**src/rtl/counter_pkg.sv**
```systemverilog
// Shared types and limits for the general-purpose up/down counter.
// Imported by the counter core and the top level.
package counter_pkg;

    typedef enum logic {
        CNT_WRAP = 1'b0,
        CNT_SAT  = 1'b1
    } cnt_mode_t;

    localparam int CNT_WIDTH_MIN = 2;
    localparam int CNT_WIDTH_MAX = 32;

endpackage

```
**src/rtl/counter_next.sv**
```systemverilog
// Combinational next-count logic: steps the count once within 0..max_val
// and reports boundary and out-of-range conditions.
module counter_next
    import counter_pkg::*;
#(
    parameter int        WIDTH = 3,
    parameter cnt_mode_t MODE  = CNT_WRAP
) (
    input  logic [WIDTH-1:0] q,
    input  logic             up,
    input  logic [WIDTH-1:0] max_val,
    output logic [WIDTH-1:0] next_q,
    output logic             bnd_up,
    output logic             bnd_dn,
    output logic             oor
);

    logic at_top;
    logic at_bot;

    assign oor    = q > max_val;
    assign at_top = q == max_val;
    assign at_bot = q == '0;

    // Boundaries are tested before stepping, so q +/- 1 never truncates.
    assign bnd_up = up && at_top && !oor;
    assign bnd_dn = !up && at_bot && !oor;

    always_comb begin
        next_q = q;
        if (oor) begin
            next_q = (MODE == CNT_WRAP) ? '0 : max_val;
        end else if (up) begin
            if (at_top) begin
                next_q = (MODE == CNT_WRAP) ? '0 : q;
            end else begin
                next_q = q + WIDTH'(1);
            end
        end else begin
            if (at_bot) begin
                next_q = (MODE == CNT_WRAP) ? max_val : q;
            end else begin
                next_q = q - WIDTH'(1);
            end
        end
    end

endmodule

```
**src/rtl/updown_counter_mod.sv**
```systemverilog
// Programmable-range up/down counter with load, wrap/saturate mode,
// registered boundary pulse and sticky overflow/underflow flags.
module updown_counter_mod
    import counter_pkg::*;
#(
    parameter int        WIDTH = 3,
    parameter cnt_mode_t MODE  = CNT_WRAP
) (
    input  logic             clk,
    input  logic             rst,
    input  logic             en,
    input  logic             up,
    input  logic             load,
    input  logic [WIDTH-1:0] load_val,
    input  logic [WIDTH-1:0] max_val,
    input  logic             clr_flags,
    output logic [WIDTH-1:0] q,
    output logic             tc,
    output logic             ovf,
    output logic             unf,
    output logic             at_max,
    output logic             at_min
);

    if (WIDTH < CNT_WIDTH_MIN || WIDTH > CNT_WIDTH_MAX) begin : g_bad_width
        $error("updown_counter_mod: WIDTH %0d outside legal range", WIDTH);
    end

    logic [WIDTH-1:0] cnt_q, cnt_d;
    logic             tc_q, tc_d;
    logic             ovf_q, ovf_d;
    logic             unf_q, unf_d;
    logic [WIDTH-1:0] step_q;
    logic             bnd_up;
    logic             bnd_dn;
    logic             oor;
    logic             step;

    counter_next #(
        .WIDTH (WIDTH),
        .MODE  (MODE)
    ) u_next (
        .q       (cnt_q),
        .up      (up),
        .max_val (max_val),
        .next_q  (step_q),
        .bnd_up  (bnd_up),
        .bnd_dn  (bnd_dn),
        .oor     (oor)
    );

    // Load outranks counting; a load never produces a boundary event.
    assign step = en && !load;

    always_comb begin
        cnt_d = cnt_q;
        if (load) begin
            cnt_d = (load_val > max_val) ? max_val : load_val;
        end else if (en) begin
            cnt_d = step_q;
        end
        tc_d  = step && !oor && (bnd_up || bnd_dn);
        // A set event in the clearing cycle wins.
        ovf_d = (ovf_q && !clr_flags) || (step && bnd_up);
        unf_d = (unf_q && !clr_flags) || (step && bnd_dn);
    end

    always_ff @(posedge clk) begin
        if (rst) begin
            cnt_q <= '0;
            tc_q  <= 1'b0;
            ovf_q <= 1'b0;
            unf_q <= 1'b0;
        end else begin
            cnt_q <= cnt_d;
            tc_q  <= tc_d;
            ovf_q <= ovf_d;
            unf_q <= unf_d;
        end
    end

    assign q      = cnt_q;
    assign tc     = tc_q;
    assign ovf    = ovf_q;
    assign unf    = unf_q;
    assign at_max = cnt_q == max_val;
    assign at_min = cnt_q == '0;

endmodule

```
**config.mk**
```make
export PLATFORM = asap7
export DESIGN_NAME = updown_counter_mod
export DESIGN_NICKNAME = d
export VERILOG_FILES = /design/src/rtl/counter_pkg.sv /design/src/rtl/counter_next.sv /design/src/rtl/updown_counter_mod.sv
export SDC_FILE = /design/constraint.sdc
export NUM_CORES = 1
export LEC_CHECK = 0
export ABC_AREA = 1
export CAP_MARGIN = 20
export CORE_UTILIZATION = 50
export CORNER = TC
export CTS_CLUSTER_SIZE = 16
export DETAILED_ROUTE_END_ITERATION = 10
export DONT_BUFFER_PORTS = 1
export PLACE_DENSITY = 0.68
export REMOVE_ABC_BUFFERS = 1
export SLEW_MARGIN = 20
export SYNTH_ARGS = -nofsm -noshare
export SYNTH_HDL_FRONTEND = slang
export SYNTH_HIERARCHICAL = 1
export SYNTH_MINIMUM_KEEP_SIZE = 0
export SYNTH_SLANG_ARGS = --single-unit
```
**constraint.sdc**
```tcl
# times in ps, capacitances in fF
create_clock -name clk -period 283 [get_ports clk]
set_input_delay 56.6 -clock clk [delete_from_list [all_inputs] [get_ports clk]]
set_output_delay 56.6 -clock clk [all_outputs]
set_load 3 [all_outputs]
```
# Word level (Yosys, flattened, before mapping)
# Cells that the tools add are included.
op_classes:
  order_cmp: 2
  mul: 0
  n_addsub: 2
  eq_ne: 1
  shifts: 0
  reduce_logical: 20
  muxes: 7
  div: 0
  bitwise: 0
op_table:
  columns: ["op", "count"]
  rows:
  - ["two-way mux 3 bit", 7]
  - ["logical AND 1 bit", 11]
  - ["> comparator 3 bit", 2]
  - ["zero test 1 bit", 4]
  - ["adder 3 x 1 -> 3 bit, second input constant", 1]
  - ["== test 3 bit", 1]
  - ["zero test 3 bit", 1]
  - ["logical OR 1 bit", 3]
  - ["subtractor 3 x 1 -> 3 bit, second input constant", 1]
  - ["nonzero test 2 bit", 1]
totals:
  romBits: 0
  latchBits: 0
  memories: 0
  reg_bits: 6
  in_bits: 12
  ram_bits: 0
  wordCells: 36

# Depth between registers and ports, before layout
# Gate-level depths: netlist of the first run.
logic_depth:
  depth_word: 6
  mapped_depth: 11
  depth_no_buf: 10

# Hierarchy
# The synthesis of the first run kept the hierarchy.
by_module_without_submodules:
  columns: ["mod", "area_per_inst_um2", "n_inst", "seq_area_each_um2", "cells_per_inst"]
  rows:
  - ["updown_counter_mod", 7.071, 1, 1.750, 65]
  - ["counter_next", 4.287, 1, 0.000, 43]

# Worst setup path after synthesis of the first run
# OpenSTA, ideal clock, no wires.
synth_path:
  path_kind: "register -> register"
  startpoint: "reg cnt_q[1] (netlist: q[1])"
  endpoint: "reg cnt_q[2] (netlist: q[2])"
  path_buffers: 1
  arrival_ps: 263.5
  stages_incl_launch_ff: 11
  synth_period_minus_slack_ps: 283.9
  path_slack_ps: -0.9
  cell_sequence: "DFFHQNx1 -> INVx1 -> BUFx6f -> XOR2x2 -> NOR2x2 -> OAI21x1 -> AOI21x1 -> NOR2x1 -> INVx1 -> OR3x1 -> AOI21x1"
synth_via:
  elab_cells_between_ends: 11
  classes_between: "add/sub (2); order compare (1); eq/ne (1); mux (6); reduce/logical (1)"
synth_lines:
  columns: ["item", "line_no", "source"]
  rows:
  - ["start: declaration", "updown_counter_mod.sv:29", "logic [WIDTH-1:0] cnt_q, cnt_d;"]
  - ["start signal: assignment", "updown_counter_mod.sv:75", "cnt_q <= cnt_d;"]
  - ["> comparator 3 bit", "counter_next.sv:21", "assign oor = q > max_val;"]
  - ["via oor", "updown_counter_mod.sv:36", "logic oor;"]
  - ["two-way mux 3 bit", "counter_next.sv:31", "if (oor) begin"]
  - ["via step_q[2]", "updown_counter_mod.sv:33", "logic [WIDTH-1:0] step_q;"]
  - ["two-way mux 3 bit", "updown_counter_mod.sv:59", "end else if (en) begin"]
  - ["two-way mux 3 bit", "updown_counter_mod.sv:57", "if (load) begin"]
# The timed path passes the listed nets, and every way through them passes these cells. The select of a mux whose other input is x is not followed.
# A chain may end at the register's enable or synchronous reset.

# Worst setup path in the final report of the first run
# Ends and elaborated chain as after synthesis.

==> results of run 1 <==
[cell type report]
cell class              instances  area (um^2)
clock buffers                   3       0.2187
inverters                      30        1.458
flip-flops and latches          6        1.750
repair buffers                  6       0.5249
multi-input cells              70        7.888
fillers                       126        8.733
well taps                      34       0.9914
[worst max-delay path, stage by stage (launching register included)]
cell	delay [ps]
DFFHQNx1	54
INVx1	22
XOR2x2	45
NOR2x2	16
OAI21x1	13
AOI21x1	23
NOR2x1	15
INVx1	9
OR3x1	31
AOI21x1	12
[kinds of logic after synthesis]
logic type / synth area share (%)
simple gates: 32.48
buf+inv: 15.15
compound gates: 27.34
xor+xnor: 8.472
flops: 15.40
fa+ha+maj: 1.155
[state kept, by name, summed over array words and instances, names as in the netlist]
| name | flops |
|---|---|
| ovf | 1 |
| q | 3 |
| unf | 1 |
| tc | 1 |
[report_power, final]
group,internal (mW),total (mW),switching [mW]
sequential,0.0273,0.0280,0.000678
clock,0.0108,0.0202,0.00946
combinational,0.0204,0.0481,0.0277
total,0.0584,0.0963,0.0379
[cells in the final DEF (no fill, tap or decap), types with 2 or more instances in the layout]
cell	Yosys	final
OA22x2	2	2
NOR2x1	5	5
AND3x1	6	6
AO32x1	2	2
NOR2x2	2	2
OR3x1	3	3
BUFx3	0	6
INVx3	3	3
NAND2x2	2	2
BUFx2	0	3
INVx1	25	25
XOR2x2	6	6
AND2x2	3	3
AOI21x1	10	10
NAND2x1	13	13
AOI22x1	2	2
OAI21x1	6	6
NOR3x1	2	2
OA21x2	3	3
DFFHQNx1	6	6
[per-layer routing]
layer  global-route usage, %  vias up
M1                         -      354
M2                     10.82      411
M3                     12.89       32
M4                     2.502       18
M5                     2.956        0
M6                         0        0
M7                         0        -
[how the worst max path moves through the flow]
stage	end	slack (ps)	depth (start not counted)
finish	q[2]$_SDFFE_PP0P_	30	9
global route	q[2]$_SDFFE_PP0P_	22	9
CTS	q[2]$_SDFFE_PP0P_	30	9
detailed placement	q[2]$_SDFFE_PP0P_	25	9
global placement	q[2]$_SDFFE_PP0P_	26	9
floorplan	q[2]$_SDFFE_PP0P_	-9	9
[per-stage QoR]
stage               setup TNS [ps]  total power [mW]  setup WS (ps)
floorplan                   -9.342           0.07088         -9.342
global placement                 0           0.07676          26.33
detailed placement               0           0.07701          25.27
CTS                              0           0.09686          29.62
global route                     0            0.1006          22.31
finish                           0           0.09631          29.72
[Yosys cell counts, types with 2 or more instances]
master / count
AND3x1: 6
OAI21x1: 6
AOI22x1: 2
NOR2x2: 2
OA22x2: 2
OA21x2: 3
AND2x2: 3
DFFHQNx1: 6
AO32x1: 2
NAND2x2: 2
XOR2x2: 6
INVx3: 3
NOR3x1: 2
AOI21x1: 10
INVx1: 25
NAND2x1: 13
OR3x1: 3
NOR2x1: 5
==> results.sh, run 1 <==
export IMPL_status="complete, no violations"
export IMPL_portBuffers=0
export IMPL_clock_latency_ps=36
export IMPL_period_needed_ps=253.3
export IMPL_peakVddDrop_uv=2063
export IMPL_die_area_um2=45.78
export IMPL_setup_viol=0
export IMPL_yosys_area_top_type="DFFHQNx1"
export IMPL_cp_start_kind="flop"
export IMPL_drtIter0Drc=21
export IMPL_top_layer="M5"
export IMPL_synth_top_area_share_pct=15.40
export IMPL_cts_sinks=6
export IMPL_clockRootBuffer="BUFx2"
export IMPL_design_area_um2=12.83
export IMPL_cts_setup_buffers=0
export IMPL_syn_area_um2=11.36
export IMPL_n_antenna_cell=0
export IMPL_placed_cell_area_um2=12.61
export IMPL_async_reset_ff_share_pct=0
export IMPL_area_growth_pct=12.96
export IMPL_die_w_um=6.766
export IMPL_hold_worst_slack_ps=11.70
export IMPL_setup_worst_path_start="q[1]$_SDFFE_PP0P_"
export IMPL_synth_area_per_cell_um2=0.1052
export IMPL_path_max_fanout=4
export IMPL_worst_slew_pin_slew_ps=62.79
export IMPL_critPathKind="flop to flop"
export IMPL_final_util_pct=59.50
export IMPL_gr_total_overflow=0
export IMPL_cts_tree="done"
export IMPL_detail_route_antenna_nets=0
export IMPL_clk_path_buf_depth=2
export IMPL_cts_clk_slew_worst_paths_ps=13
export IMPL_reg2reg_to="q[2]$_SDFFE_PP0P_"
export IMPL_hold_start="rst"
export IMPL_ys_seq_elements=6
export IMPL_routed_via_density=5.470
export IMPL_cts_buffers=3
export IMPL_final_cells=149
export IMPL_place_inst=146
export IMPL_skew_ps=1.511
export IMPL_cts_resized=0
export IMPL_wl_um=193
export IMPL_dr_wl_m3_um=97
export IMPL_yosysWarnings=33
export IMPL_period_share_pct=89.50
export IMPL_p_leak_nw=9.585
export IMPL_hold_class="input pin to flop"
export IMPL_grt_max_degree=9
export IMPL_r2r_cells=9
export IMPL_fin_nets=129
export IMPL_m2Wirelength_um=61
export IMPL_critPathRequiredTime_ps=309
export IMPL_vias=815
export IMPL_wl_per_cell_um=1.295
export IMPL_m4WireLength_um=14
export IMPL_io_pins=20
export IMPL_hpwlAfterDp_um=168.2
export IMPL_p_per_area_mw_per_mm2=7506
export IMPL_grt_pass1_wl_um=343
export IMPL_ys_flop_type="DFFHQNx1"
export IMPL_synth_area_leaders="DFFHQNx1 (15%), AOI21x1 (10%), NAND2x1 (10%)"
export IMPL_drc_errors=0
export IMPL_syn_inst=108
export IMPL_synthDistinctLibCells=25
export IMPL_gp_congestion=0.4795
export IMPL_dieHeight_um=6.766
export IMPL_start_util_pct=52.67
export IMPL_track_usage_pct=5.997
export IMPL_grt_pass1_vias=857
export IMPL_row_count=17
export IMPL_htreeDepth=1
export IMPL_yosysSeqAreaShare_pct=15.40
export IMPL_end_kind="flop"
export IMPL_maxCapViolations=0
export IMPL_relSlewSlack_pct=80.38
export IMPL_clock_fmax_mhz=3948
export IMPL_drtPass1Iterations=2
export IMPL_reg2reg_slack_ps=30
export IMPL_r2r_start="q[1]$_SDFFE_PP0P_"
export IMPL_hold_viol_final=0
export IMPL_slew_viol_final=0
export IMPL_postCtsHoldBufs=0
export IMPL_hold_path_endpoint="q[0]$_SDFFE_PP0P_"
export IMPL_drive_above_1_share_pct=29.57
export IMPL_rsz0062_at_grt="no"
export IMPL_arrival_ps=279
export IMPL_holdPathStages=1
export IMPL_core_area_um2=21.56
No activity file was read; power rests on OpenSTA's default activity.
==> run 2: changes to the inputs <==
- ABC_AREA: 1 -> not set
- CORE_MARGIN: not set -> 0.75
- RECOVER_POWER: not set -> 100
==> run 2 against run 1 <==
  * The flow now finishes with violations (setup timing)
  * Die area is 23% lower
  * Final cell count down 4.0%
  * Final area shrank 4.5%
  * Register-to-register slack lost 37 ps
  * Hold slack better by 25 ps
  * Combinational power is 4.6% higher
  * Maximum frequency fell by 13%
  * Worst setup slack lost 37 ps
  * Sequential share of layout area is 0.65 points higher
  * Via count is 6.0% higher
  * Area after synthesis fell by 13%
  * Utilization up 4.5 points
  * Critical path type unchanged
==> results.sh, run 2 <==
export IMPL_status="finished with violations"
export IMPL_violations="setup timing"
export IMPL_final_cells=143
export IMPL_drtPass1Iterations=3
export IMPL_yosys_area_top_type="DFFHQNx1"
export IMPL_dr_wl_m3_um=93
export IMPL_synthTopCellsByCount="INVx1 (20), AND2x2 (9), AO21x1 (6), DFFHQNx1 (6), XOR2x2 (6)"
export IMPL_drive_above_1_share_pct=46.85
export IMPL_hold_path_endpoint="q[2]$_SDFFE_PP0P_"
export IMPL_synthDistinctLibCells=25
export IMPL_row_count=16
export IMPL_area_growth_pct=24.45
export IMPL_period_needed_ps=290.0
export IMPL_hold_viol_final=0
export IMPL_io_pins=20
export IMPL_async_reset_ff_share_pct=0
export IMPL_drc_errors=0
export IMPL_maxCapViolations=0
export IMPL_syn_inst=93
export IMPL_die_area_um2=35.24
export IMPL_routed_via_density=6.042
export IMPL_path_max_fanout=5
export IMPL_reg2reg_slack_ps=-7
export IMPL_slew_viol_final=0
export IMPL_cts_sinks=6
export IMPL_reg2reg_to="q[2]$_SDFFE_PP0P_"
export IMPL_wl_per_cell_um=1.434
export IMPL_sw_frac_of_total_pct=32.46
export IMPL_start_util_pct=51.45
export IMPL_clock_latency_ps=36
export IMPL_p_sw_uw=31.96
export IMPL_cts_buffers=3
export IMPL_fin_setup_tns_ps=-13.74
export IMPL_rsz0062_at_grt="yes"
export IMPL_crit_path_max_incr_delay_ps=57
export IMPL_die_w_um=5.936
export IMPL_p_seq_share_pct=28.5
export IMPL_core_area_um2=19.13
export IMPL_gp_congestion=0.5104
export IMPL_yosysWarnings=33
export IMPL_design_area_um2=12.25
export IMPL_power_frac_comb_pct=51.0
export IMPL_detail_route_antenna_nets=0
export IMPL_fin_ws_ps=-7.004
export IMPL_intPower_uw=66.49
export IMPL_vias=864
export IMPL_grt_max_degree=11
export IMPL_place_inst=139
export IMPL_grt_pass1_wl_um=349
export IMPL_cts_tree="done"
export IMPL_synth_area_leaders="DFFHQNx1 (18%), XOR2x2 (9.8%), INVx1 (8.9%)"
export IMPL_wl_um=205
export IMPL_fin_nets=125
export IMPL_crit_chain="INVx2 -> XOR2x1 -> OR3x1 -> AO222x2 -> OA211x2 -> AND2x2 -> AO21x1 -> OA211x2"
export IMPL_portBuffers=0
export IMPL_r2r_cells=8
export IMPL_clock_fmax_mhz=3448
export IMPL_crit_path_frequent_cell="OA211x2"
export IMPL_synth_most_common_cell="INVx1"
export IMPL_synth_area_per_cell_um2=0.1058
export IMPL_track_usage_pct=8.105
export IMPL_top_layer="M5"
export IMPL_dieHeight_um=5.936
export IMPL_n_antenna_cell=0
export IMPL_worst_slew_pin_slew_ps=39.38
export IMPL_cp_start_kind="flop"
export IMPL_final_cell_mix="INVx1 (18), BUFx3 (14), AND2x2 (9)"
export IMPL_syn_area_um2=9.841
export IMPL_relSlewSlack_pct=87.69
export IMPL_final_common_cell="INVx1"
export IMPL_clk_path_buf_depth=2
export IMPL_clockRootBuffer="BUFx2"
export IMPL_critPathRequiredTime_ps=316
export IMPL_peakVddDrop_uv=2896
export IMPL_grt_pass1_vias=811
export IMPL_p_per_area_mw_per_mm2=8040
export IMPL_ys_flop_type="DFFHQNx1"
export IMPL_fillers=114
export IMPL_ys_seq_elements=6
export IMPL_period_share_pct=102.5
export IMPL_arrival_ps=323
export IMPL_placed_cell_area_um2=11.96
export IMPL_cpMaxStageDelayCell="DFFHQNx1"
export IMPL_hpwlAfterDp_um=165.6
export IMPL_p_leak_nw=10.11
export IMPL_hold_class="input pin to flop"
export IMPL_r2r_start="q[1]$_SDFFE_PP0P_"
export IMPL_end_kind="flop"
export IMPL_htreeDepth=1
export IMPL_gr_total_overflow=0
export IMPL_clock_power_share_pct=20.4
export IMPL_critPathKind="flop to flop"
export IMPL_m4WireLength_um=22
export IMPL_skew_ps=2.087
export IMPL_largest_register_ffs=3
export IMPL_holdPathStages=1
export IMPL_yosysSeqAreaShare_pct=17.78
export IMPL_m2Wirelength_um=80
export IMPL_hold_start="load"
export IMPL_setup_viol=2
export IMPL_drtIter0Drc=27
export IMPL_cts_clk_slew_worst_paths_ps=14
export IMPL_synth_top_area_share_pct=17.78
[run 2: final cells by class]
| class | count | area [um^2] | area share, % |
|---|---|---|---|
| multi-input combinational | 63 | 6.882 | 56.19 |
| sequential | 6 | 1.750 | 14.29 |
| timing repair buffer | 17 | 1.443 | 11.79 |
| inverter | 22 | 1.021 | 8.333 |
| tap | 32 | 0.9331 | 7.619 |
| clock buffer | 3 | 0.2187 | 1.786 |
[run 2: cell families (layout without fill, tap and decap cells)]
| group | Yosys count | after routing | share of synthesized area (%) |
|---|---|---|---|
| simple gates | 35 | 35 | 33.33 |
| flops | 6 | 6 | 17.78 |
| buf+inv | 24 | 42 | 12.30 |
| compound gates | 21 | 21 | 25.04 |
| xor+xnor | 7 | 7 | 11.56 |
[run 2: critical path, delay by kind of cell (launching register included)]
| kind | cells | cell delay, ps |
|---|---|---|
| XOR/XNOR | 1 | 32 |
| flip-flops | 1 | 57 |
| AO/OA/AOI/OAI | 4 | 126 |
| buffers and inverters | 1 | 19 |
| AND/OR/NAND/NOR | 2 | 51 |
[run 2: worst max path at each step]
stage                      startpoint           endpoint  slack [ps]  cells past startpoint
global placement    q[1]$_SDFFE_PP0P_  q[2]$_SDFFE_PP0P_         -13                      8
global route        q[1]$_SDFFE_PP0P_  q[1]$_SDFFE_PP0P_         -17                     10
floorplan           q[0]$_SDFFE_PP0P_  q[1]$_SDFFE_PP0P_         -36                      9
CTS                 q[1]$_SDFFE_PP0P_  q[2]$_SDFFE_PP0P_          -6                      8
finish              q[1]$_SDFFE_PP0P_  q[2]$_SDFFE_PP0P_          -7                      8
detailed placement  q[1]$_SDFFE_PP0P_  q[2]$_SDFFE_PP0P_         -12                      8
[run 2: stage by stage]
step	utilization (%)	setup WS, ps	hold WS (ps)	total power [mW]
2_1_floorplan	-	-35.93	76.00	0.06667
3_3_place_gp	62.50	-13.09	76.76	0.07837
3_5_place_dp	62.50	-12.33	76.80	0.07849
4_1_cts	64.33	-6.245	36.11	0.09911
5_1_grt	64.02	-16.74	35.46	0.1025
6_report	64.02	-7.004	36.25	0.09846
[run 2: what timing repair did]
action / in CTS / in global routing
setup endpoints to repair: 3 / 3
pin swaps: 9 / 0
gates resized for setup: 3 / 0
hold buffers: 0 / 0
setup buffers: 1 / 0
[run 2: per-layer routing]
layer,vias to the layer above,track usage (%)
M7,-,0
M1,356,-
M2,441,16.70
M4,14,4.680
M3,53,15.30
M5,0,3.077
M6,0,0
[run 2: power groups by stage]
stage	Sequential [mW]	Combinational, mW	Clock [mW]
finish	0.0281	0.0503	0.0201
global route	0.0281	0.0527	0.0217
CTS	0.0282	0.0508	0.0202
detailed placement	0.0286	0.0499	0
global placement	0.0286	0.0498	0
floorplan	0.0289	0.0378	0
==> run 3: changes to the inputs <==
- ABC_AREA: not set -> 1
- CTS_CLUSTER_DIAMETER: not set -> 50
==> run 3 against run 2 <==
  * The flow now finishes without violations
  * Critical path depth is 3 higher
  * Combinational power fell by 4.6%
  * Clock skew down 0.53 ps
  * Critical path type unchanged
  * Largest cell class unchanged
  * Largest power group unchanged
==> results.sh, run 3 (synthesized netlist as in run 1, its figures left out) <==
export IMPL_fillers=133
export IMPL_critPathRequiredTime_ps=309
export IMPL_slew_viol_final=0
export IMPL_drtPass1Iterations=3
export IMPL_period_share_pct=91.39
export IMPL_setup_worst_path_start="q[0]$_SDFFE_PP0P_"
export IMPL_rsz0062_at_grt="no"
export IMPL_skew_ps=1.559
export IMPL_r2r_cells=11
export IMPL_p_leak_nw=9.390
export IMPL_hold_viol_final=0
export IMPL_setup_viol=0
export IMPL_postCtsHoldBufs=0
export IMPL_vias=847
export IMPL_path_max_fanout=5
export IMPL_track_usage_pct=7.280
export IMPL_end_kind="flop"
export IMPL_top_usage_layer="M3"
export IMPL_area_growth_pct=12.45
export IMPL_critPathKind="flop to flop"
export IMPL_m2Wirelength_um=61
export IMPL_cts_tree="done"
export IMPL_dieHeight_um=6.266
export IMPL_cts_buffers=3
export IMPL_clockRootBuffer="BUFx2"
export IMPL_clock_latency_ps=36
export IMPL_hold_class="input pin to flop"
export IMPL_drtIter0Drc=23
export IMPL_dr_wl_m3_um=105
export IMPL_drive_above_1_share_pct=29.57
export IMPL_r2r_start="q[0]$_SDFFE_PP0P_"
export IMPL_htreeDepth=1
export IMPL_wl_um=198
export IMPL_die_area_um2=39.26
export IMPL_final_common_cell="INVx1"
export IMPL_cts_clk_slew_worst_paths_ps=14
export IMPL_die_w_um=6.266
export IMPL_final_cell_mix="INVx1 (25), NAND2x1 (13), AOI21x1 (10)"
export IMPL_reg2reg_slack_ps=24
export IMPL_largest_register_ffs=3
export IMPL_status="complete, no violations"
export IMPL_relSlewSlack_pct=80.94
export IMPL_fin_ws_ps=24.37
export IMPL_n_antenna_cell=0
export IMPL_io_pins=20
export IMPL_cts_resized=0
export IMPL_grt_max_degree=9
export IMPL_grt_pass1_wl_um=338
export IMPL_grt_use_m3_pct=16.58
export IMPL_routed_via_density=5.685
export IMPL_dpl_worst_slack_ps=25.02
export IMPL_gr_total_overflow=0
export IMPL_wl_per_cell_um=1.329
export IMPL_reg2reg_to="q[2]$_SDFFE_PP0P_"
export IMPL_detail_route_antenna_nets=0
export IMPL_m4_usage_pct=2.083
export IMPL_period_needed_ps=258.6
export IMPL_maxCapViolations=0
export IMPL_cp_endpoint="q[2]$_SDFFE_PP0P_"
export IMPL_fin_setup_tns_ps=0
export IMPL_core_area_um2=21.81
export IMPL_hpwlAfterDp_um=172.3
export IMPL_start_util_pct=52.07
export IMPL_m4WireLength_um=15
export IMPL_cp_start_kind="flop"
export IMPL_clock_fmax_mhz=3866
export IMPL_p_per_area_mw_per_mm2=7533
export IMPL_gp_congestion=0.5083
export IMPL_clk_path_buf_depth=2
export IMPL_drc_errors=0
export IMPL_peakVddDrop_uv=2339
export IMPL_cts_setup_buffers=0
export IMPL_arrival_ps=284
export IMPL_portBuffers=0
export IMPL_worst_slew_pin_slew_ps=60.99
export IMPL_row_count=17
export IMPL_use_m2_pct=13.11
export IMPL_fin_nets=129
export IMPL_cts_sinks=6
export IMPL_grt_pass1_vias=827
-- run 3: power by group --
part	internal (mW)	switching [mW]	leakage, nW	total, mW
Clock	0.0108	0.00952	0.205	0.0203
Sequential	0.0273	0.000673	1.34	0.0279
Combinational	0.0199	0.0281	7.85	0.0480
Total	0.0579	0.0383	9.39	0.0962
-- run 3: per-layer routing --
metal / share of wire [%] / up-vias
M7: 0 / -
M6: 0 / 0
M5: 7.6 / 0
M4: 7.6 / 18
M3: 53 / 42
M2: 31 / 433
M1: - / 354
-- run 3: critical path, cell delays in order (launching register included) --
cell,delay (ps)
DFFHQNx1,53
INVx1,28
BUFx2,39
AOI21x1,14
INVx1,12
NAND2x1,11
AOI21x1,15
OAI21x1,12
NOR2x1,12
INVx1,8
OR3x1,30
AOI21x1,12
-- run 3: area by class of cell --
class | count | area, um^2 | area share, %
clock buffers | 3 | 0.2187 | 1.712
inverters | 30 | 1.458 | 11.42
multi-input cells | 70 | 7.888 | 61.76
flip-flops and latches | 6 | 1.750 | 13.70
well taps | 34 | 0.9914 | 7.763
repair buffers | 6 | 0.4666 | 3.653
-- run 3: metrics by stage --
stage / cell area (um^2) / hold WS [ps] / util, % / power [mW] / std cells
2_1_floorplan: 11.10 / 51.31 / - / 0.07088 / 106
3_3_place_gp: 12.67 / 51.78 / 58.09 / 0.07735 / 146
3_5_place_dp: 12.67 / 51.87 / 58.09 / 0.07781 / 146
4_1_cts: 12.89 / 11.90 / 59.09 / 0.09746 / 149
5_1_grt: 12.77 / 11.15 / 58.56 / 0.09990 / 149
6_report: 12.77 / 11.66 / 58.56 / 0.09621 / 149
-- run 3: worst min path at each step --
stage                     from           endpoint  slack [ps]  depth (start not counted)
after floorplan            rst  q[0]$_SDFFE_PP0P_          51                          1
after global placement     rst  q[1]$_SDFFE_PP0P_          52                          1
after detailed placement   rst  q[1]$_SDFFE_PP0P_          52                          1
after CTS                  rst  q[1]$_SDFFE_PP0P_          12                          1
after global routing       rst  q[2]$_SDFFE_PP0P_          11                          1
final                      rst  q[1]$_SDFFE_PP0P_          12                          1
